===== src/rtl/pcie_buf_scheduler_if.sv =====
// Host/engine signal bundle for the ping-pong buffer scheduler.
// master = host/engine side, slave = scheduler side.
interface pcie_buf_scheduler_if;
  logic        i_cmd_stb;
  logic [31:0] i_cmd_data_count;
  logic        i_cmd_rst_stb;
  logic        i_update_buf_stb;
  logic [1:0]  i_update_buf;
  logic [31:0] i_buffer_size;
  logic [31:0] i_buf_a_addr;
  logic [31:0] i_buf_b_addr;
  logic        o_req;
  logic [31:0] o_req_addr;
  logic [31:0] o_req_len;
  logic        i_req_ack;
  logic        i_req_done;
  logic        o_buf_sel;
  logic        o_buf_done_stb;
  logic [1:0]  o_buf_done;
  logic        o_xfer_done;
  logic        o_error;
  logic        o_busy;
  logic [2:0]  o_state;

  modport master (
    output i_cmd_stb, i_cmd_data_count, i_cmd_rst_stb, i_update_buf_stb, i_update_buf,
           i_buffer_size, i_buf_a_addr, i_buf_b_addr, i_req_ack, i_req_done,
    input  o_req, o_req_addr, o_req_len, o_buf_sel, o_buf_done_stb, o_buf_done,
           o_xfer_done, o_error, o_busy, o_state
  );

  modport slave (
    input  i_cmd_stb, i_cmd_data_count, i_cmd_rst_stb, i_update_buf_stb, i_update_buf,
           i_buffer_size, i_buf_a_addr, i_buf_b_addr, i_req_ack, i_req_done,
    output o_req, o_req_addr, o_req_len, o_buf_sel, o_buf_done_stb, o_buf_done,
           o_xfer_done, o_error, o_busy, o_state
  );
endinterface


===== src/rtl/pcie_buf_scheduler.sv =====
// Splits a host transfer into buffer-sized DMA requests, alternating strictly
// between host buffers A and B as the host marks each one ready.
module pcie_buf_scheduler #(
  parameter int unsigned TIMEOUT = 1024
) (
  input logic                  clk,
  input logic                  rst,
  pcie_buf_scheduler_if.slave  bus
);
  typedef enum logic [2:0] {IDLE = 3'd0, WAIT_BUF = 3'd1, REQ = 3'd2, XFER = 3'd3, NEXT = 3'd4} state_t;

  state_t      state, state_nxt;
  logic [1:0]  ready, set_mask, clr_mask, ptr_hot;
  logic [31:0] remaining, rem_after, req_addr, req_len, next_len, tmo_cnt;
  logic        ptr, tmo_hit, size_err, abort, xfer_done, error;

  assign ptr_hot   = ptr ? 2'b10 : 2'b01;
  assign rem_after = remaining - req_len;
  assign next_len  = (remaining < bus.i_buffer_size) ? remaining : bus.i_buffer_size;
  assign set_mask  = bus.i_update_buf_stb ? bus.i_update_buf : 2'b00;
  assign clr_mask  = (state == NEXT) ? ptr_hot : 2'b00;
  assign abort     = bus.i_cmd_rst_stb | tmo_hit | size_err;

  always_ff @(posedge clk) begin
    if (rst) state <= IDLE;
    else     state <= state_nxt;
  end

  always_comb begin
    state_nxt = state;
    tmo_hit   = 1'b0;
    size_err  = 1'b0;
    if (bus.i_cmd_rst_stb) begin
      state_nxt = IDLE;
    end else begin
      case (state)
        IDLE:     if (bus.i_cmd_stb && bus.i_cmd_data_count != 32'd0) state_nxt = WAIT_BUF;
        WAIT_BUF: if (ready[ptr]) begin
                    if (bus.i_buffer_size == 32'd0) begin
                      size_err  = 1'b1;
                      state_nxt = IDLE;
                    end else begin
                      state_nxt = REQ;
                    end
                  end
        REQ:      if (bus.i_req_ack) state_nxt = XFER;
        // done on the last allowed cycle still counts as a completion
        XFER:     if (bus.i_req_done) state_nxt = NEXT;
                  else if (tmo_cnt == 32'(TIMEOUT - 1)) begin
                    tmo_hit   = 1'b1;
                    state_nxt = IDLE;
                  end
        NEXT:     state_nxt = (rem_after == 32'd0) ? IDLE : WAIT_BUF;
        default:  state_nxt = IDLE;
      endcase
    end
  end

  always_comb begin
    bus.o_req          = (state == REQ);
    bus.o_busy         = (state != IDLE);
    bus.o_buf_done_stb = (state == NEXT);
    bus.o_buf_done     = (state == NEXT) ? ptr_hot : 2'b00;
    bus.o_state        = state;
  end

  always_ff @(posedge clk) begin
    if (rst) begin
      ready     <= 2'b00;
      remaining <= 32'd0;
      ptr       <= 1'b0;
      tmo_cnt   <= 32'd0;
      req_addr  <= 32'd0;
      req_len   <= 32'd0;
      xfer_done <= 1'b0;
      error     <= 1'b0;
    end else begin
      xfer_done <= 1'b0;
      error     <= tmo_hit | size_err;
      tmo_cnt   <= (state == XFER && state_nxt == XFER) ? tmo_cnt + 32'd1 : 32'd0;
      if (abort) begin
        ready     <= 2'b00;
        remaining <= 32'd0;
        ptr       <= 1'b0;
      end else begin
        // a host strobe landing on the consuming cycle keeps the bit set
        ready <= (ready & ~clr_mask) | set_mask;
        case (state)
          IDLE: if (bus.i_cmd_stb) begin
                  remaining <= bus.i_cmd_data_count;
                  ptr       <= 1'b0;
                  xfer_done <= (bus.i_cmd_data_count == 32'd0);
                end
          WAIT_BUF: if (state_nxt == REQ) begin
                      req_addr <= ptr ? bus.i_buf_b_addr : bus.i_buf_a_addr;
                      req_len  <= next_len;
                    end
          NEXT: begin
                  remaining <= rem_after;
                  ptr       <= ~ptr;
                  xfer_done <= (rem_after == 32'd0);
                end
          default: ;
        endcase
      end
    end
  end

  assign bus.o_req_addr  = req_addr;
  assign bus.o_req_len   = req_len;
  assign bus.o_buf_sel   = ptr;
  assign bus.o_xfer_done = xfer_done;
  assign bus.o_error     = error;
endmodule


===== src/flat_wrapper.sv =====
// flat-port wrapper written by rule: the top's interface ports become plain ports
module pcie_buf_scheduler_flat 
#(
  parameter int unsigned TIMEOUT = 1024
)
  (clk, rst, bus_i_cmd_stb, bus_i_cmd_data_count, bus_i_cmd_rst_stb, bus_i_update_buf_stb, bus_i_update_buf, bus_i_buffer_size, bus_i_buf_a_addr, bus_i_buf_b_addr, bus_i_req_ack, bus_i_req_done, bus_o_req, bus_o_req_addr, bus_o_req_len, bus_o_buf_sel, bus_o_buf_done_stb, bus_o_buf_done, bus_o_xfer_done, bus_o_error, bus_o_busy, bus_o_state);
  pcie_buf_scheduler_if bus_i ();
  input logic clk;
  input logic rst;
  input wire logic [$bits(bus_i.i_cmd_stb)-1:0] bus_i_cmd_stb;
  input wire logic [$bits(bus_i.i_cmd_data_count)-1:0] bus_i_cmd_data_count;
  input wire logic [$bits(bus_i.i_cmd_rst_stb)-1:0] bus_i_cmd_rst_stb;
  input wire logic [$bits(bus_i.i_update_buf_stb)-1:0] bus_i_update_buf_stb;
  input wire logic [$bits(bus_i.i_update_buf)-1:0] bus_i_update_buf;
  input wire logic [$bits(bus_i.i_buffer_size)-1:0] bus_i_buffer_size;
  input wire logic [$bits(bus_i.i_buf_a_addr)-1:0] bus_i_buf_a_addr;
  input wire logic [$bits(bus_i.i_buf_b_addr)-1:0] bus_i_buf_b_addr;
  input wire logic [$bits(bus_i.i_req_ack)-1:0] bus_i_req_ack;
  input wire logic [$bits(bus_i.i_req_done)-1:0] bus_i_req_done;
  output wire logic [$bits(bus_i.o_req)-1:0] bus_o_req;
  output wire logic [$bits(bus_i.o_req_addr)-1:0] bus_o_req_addr;
  output wire logic [$bits(bus_i.o_req_len)-1:0] bus_o_req_len;
  output wire logic [$bits(bus_i.o_buf_sel)-1:0] bus_o_buf_sel;
  output wire logic [$bits(bus_i.o_buf_done_stb)-1:0] bus_o_buf_done_stb;
  output wire logic [$bits(bus_i.o_buf_done)-1:0] bus_o_buf_done;
  output wire logic [$bits(bus_i.o_xfer_done)-1:0] bus_o_xfer_done;
  output wire logic [$bits(bus_i.o_error)-1:0] bus_o_error;
  output wire logic [$bits(bus_i.o_busy)-1:0] bus_o_busy;
  output wire logic [$bits(bus_i.o_state)-1:0] bus_o_state;
  assign bus_i.i_cmd_stb = bus_i_cmd_stb;
  assign bus_i.i_cmd_data_count = bus_i_cmd_data_count;
  assign bus_i.i_cmd_rst_stb = bus_i_cmd_rst_stb;
  assign bus_i.i_update_buf_stb = bus_i_update_buf_stb;
  assign bus_i.i_update_buf = bus_i_update_buf;
  assign bus_i.i_buffer_size = bus_i_buffer_size;
  assign bus_i.i_buf_a_addr = bus_i_buf_a_addr;
  assign bus_i.i_buf_b_addr = bus_i_buf_b_addr;
  assign bus_i.i_req_ack = bus_i_req_ack;
  assign bus_i.i_req_done = bus_i_req_done;
  assign bus_o_req = bus_i.o_req;
  assign bus_o_req_addr = bus_i.o_req_addr;
  assign bus_o_req_len = bus_i.o_req_len;
  assign bus_o_buf_sel = bus_i.o_buf_sel;
  assign bus_o_buf_done_stb = bus_i.o_buf_done_stb;
  assign bus_o_buf_done = bus_i.o_buf_done;
  assign bus_o_xfer_done = bus_i.o_xfer_done;
  assign bus_o_error = bus_i.o_error;
  assign bus_o_busy = bus_i.o_busy;
  assign bus_o_state = bus_i.o_state;
  pcie_buf_scheduler #(.TIMEOUT(TIMEOUT)) u_core (.clk(clk), .rst(rst), .bus(bus_i));
endmodule

===== config.mk =====
export PLATFORM = ihp-sg13g2
export DESIGN_NAME = pcie_buf_scheduler_flat
export DESIGN_NICKNAME = d
export VERILOG_FILES = /design/src/rtl/pcie_buf_scheduler_if.sv /design/src/rtl/pcie_buf_scheduler.sv /design/src/flat_wrapper.sv
export SDC_FILE = /design/constraint.sdc
export NUM_CORES = 1
export LEC_CHECK = 0
export BUFFER_PORTS_ARGS = -buffer_cell sg13g2_buf_1
export CORE_ASPECT_RATIO = 0.7
export CORE_UTILIZATION = 45
export CTS_CLUSTER_DIAMETER = 40
export CTS_CLUSTER_SIZE = 8
export DETAILED_ROUTE_END_ITERATION = 8
export PLACE_DENSITY = 0.67
export SYNTH_ARGS = -nofsm -noshare
export SYNTH_HDL_FRONTEND = slang
export SYNTH_SLANG_ARGS = --single-unit

===== constraint.sdc =====
create_clock -name clk -period 2.79 [get_ports clk]
set_input_delay 0.558 -clock clk [delete_from_list [all_inputs] [get_ports clk]]
set_output_delay 0.558 -clock clk [all_outputs]
set_load 0.05 [all_outputs]

==> impl_metrics.py <==
metrics = {
    "outcome": {
        "status": "complete, but fails checks",
        "violations": "fanout limit",
    },
    "grt": {
        "grt_remaining_overflow": 0,
        "track_usage_pct": 11.4,
        "grt_antenna_before_repair": 0,
        "grt_max_degree": 17,
        "grt_pass1_vias": 11100,
        "grt_pass1_wl_um": 76400,
    },
    "floorplanning": {
        "die_h_um": 207,
        "dieArea_um2": 57900,
        "core_area_um2": 41600,
        "taps": 0,
        "start_util_pct": 45.5,
        "die_width_um": 280,
        "num_io_pins": 212,
        "num_rows": 45,
    },
    "drt": {
        "routed_wl_um": 51200,
        "postRouteAntennaNets": 0,
        "drt_pass1_iterations": 5,
        "drc_errors": 0,
        "viasPerCell": 5.96,
        "drtIter0Drc": 581,
        "wl_per_cell_um": 27.9,
        "route.vias.total": 10900,
    },
    "finish": {
        "syn2layout_area_growth_pct": 23.5,
        "nFillCells": 2453,
        "final_cell_count_no_fill": 1836,
        "regArea_um2": 6660,
        "layout-drive-gt1-share_pct": 6.43,
        "num-nets-final": 1967,
        "layout_commonest_cell": "buf_1",
        "layout_common_cells": "buf_1 (303), nor2_1 (209), dfrbpq_1 (136), tiehi (136), a21oi_1 (117)",
        "final_area_um2": 23400,
        "multi_input_area_um2": 10700,
        "diodes": 0,
    },
    "synthesis": {
        "synth-seq-cells": 136,
        "synthSimpleGateAreaFrac_pct": 27.7,
        "yosys_most_used_dff": "dfrbpq_1",
        "yosysSeqAreaShare_pct": 35.2,
        "synth_compound_area_share_pct": 17.6,
        "synth_comb_area_leader": "simple AND/OR/NAND/NOR gates",
        "synth_area_um2": 18900,
        "synth_cells": 1409,
        "synth_mux_area_share_pct": 3.64,
        "synth.distinct_cells": 41,
        "ys_warn_count": 1,
        "postSynthAreaPerCell_um2": 13.4,
        "synth-xor-area-share_pct": 7.36,
    },
    "timing": {
        "relSlewSlack_pct": 78.0,
        "min_period_ps": 2600,
        "finalCritPeriodShare_pct": 93.3,
        "hold_violations": 0,
        "final-setup-viol-count": 0,
        "max_freq_mhz": 384,
        "fin_worst_skew_ps": 23.4,
        "tightest_slew_ps": 551,
        "drv_fanout": 1,
        "finalMaxSlewViolations": 0,
    },
    "clock_tree": {
        "clockBufferDepth": 3,
        "clock_latency_ps": 390,
        "cts_made_buffers": 49,
        "path_clk_slew_ps": 30,
        "cts_tree": "built",
        "cts.sinks": 136,
        "root_buffer": "buf_8",
        "htree_num_levels": 5,
    },
    "place": {
        "dp.cells": 1770,
        "port_buffers": 211,
        "place_congestion": 0.566,
        "dp_hpwl_um": 42200,
        "place_area_um2": 21700,
    },
    "power_and_ir_drop": {
        "peakVddDrop_mv": 8.61,
        "p_per_area_nw_per_um2": 245,
        "leakage_nw": 1240,
    },
    "worst_setup_path": {
        "start_kind": "register",
        "end_kind": "register",
        "worstPathRequired_ps": 3030,
        "rrSetupSlack_ps": 190,
        "arrival_ps": 2840,
        "crit_fanout": 6,
        "critical_path_class": "reg2reg",
    },
    "worst_hold_path": {
        "hold_path.class": "reg2reg",
    },
    "flow_run": {
        "maxCapViolCount": 0,
    },
}
[worst max-delay path: stages, from the launching register on]
cell      delay [ps]
dfrbpq_1         220
nor2b_1          150
a221oi_1          50
buf_1            140
o21ai_1          210
nand4_1          240
a22oi_1          130
buf_2            140
o21ai_1           90
nor2b_1          120
xnor2_1          140
nand3b_1         120
nor4_1           170
nand4_1          170
nor4_2           210
a21oi_2          100
nor4_2            80
[path summary, 6_finish.rpt]
kind	end	start	depth (start not counted)
max reg2reg	u_core.bus.o_xfer_done	u_core.bus.o_req_len[1]	16
max	u_core.bus.o_xfer_done	u_core.bus.o_req_len[1]	16
min	u_core.bus.o_req_addr[14]	u_core.bus.o_req_addr[14]	2
min reg2reg	u_core.bus.o_req_addr[14]	u_core.bus.o_req_addr[14]	2
[routing by layer]
| metal | vias to the layer above | wire length [µm] | global-route usage (%) |
|---|---|---|---|
| Metal1 | 5612 | - | - |
| Metal2 | 5057 | 24300 | 24.9 |
| Metal3 | 265 | 25200 | 20.9 |
| Metal4 | 2 | 1720 | 0.0749 |
| Metal5 | - | 23 | 0 |
[sequential cells by signal (all words and copies together), names as in the netlist]
| register | cells |
|---|---|
| u_core.bus.o_req_len | 32 |
| u_core.bus.o_buf_sel | 1 |
| u_core.bus.o_state | 3 |
| u_core.tmo_cnt | 32 |
| u_core.ready | 2 |
| u_core.bus.o_xfer_done | 1 |
| u_core.bus.o_error | 1 |
| u_core.remaining | 32 |
| u_core.bus.o_req_addr | 32 |
[power by group]
part / internal [mW] / switching [mW] / total, mW
registers: 2.67 / 0.0217 / 2.69
logic: 0.229 / 0.353 / 0.581
clock network: 1.71 / 0.755 / 2.46
total: 4.60 / 1.13 / 5.73
[stage by stage]
step	setup TNS (ps)	hold WS, ps	power, mW	setup slack (ps)	util, %
finish	0	302	5.73	188	56.2
global route	-4.03	320	5.90	-4.03	56.2
CTS	0	302	5.72	96.4	55.9
detailed placement	-9880	295	3.26	-283	52.1
global placement	-8240	291	3.25	-230	52.1
floorplan	0	280	3.09	365	-
[Yosys cell counts (43+ instances only)]
cell type | n | area share [%]
buf_1 | 93 | 3.6
nor2b_1 | 87 | 4.2
dfrbpq_1 | 136 | 35
nor2_1 | 209 | 8.0
a221oi_1 | 44 | 3.4
inv_1 | 94 | 2.7
nand2_1 | 72 | 2.8
a22oi_1 | 68 | 3.9
a21oi_1 | 117 | 5.6
xnor2_1 | 43 | 3.3
o21ai_1 | 78 | 3.7
xor2_1 | 53 | 4.1
[final cells by class]
type | count | area share, %
multi-input cells | 1062 | 45.9
flip-flops and latches | 136 | 28.5
repair buffers | 350 | 12.6
clock inverters | 8 | 0.186
clock buffers | 49 | 6.43
inverters | 95 | 2.22
tie cells | 136 | 4.22
[cell families (layout without fill, tap and decap cells)]
kind of cell	Yosys count	in the layout
AO/OA/AOI/OAI	322	322
other	1	136
AND/OR/NAND/NOR	606	606
buffers and inverters	210	502
multiplexers	38	38
XOR/XNOR	96	96
flip-flops	136	136
[timing repair]
| action | in CTS | in global routing |
|---|---|---|
| setup buffers | 0 | 9 |
| setup endpoints to repair | 0 | 31 |
| resized for setup | 0 | 5 |
| hold buffers | 0 | 0 |
(Power assumes the default switching activity.)
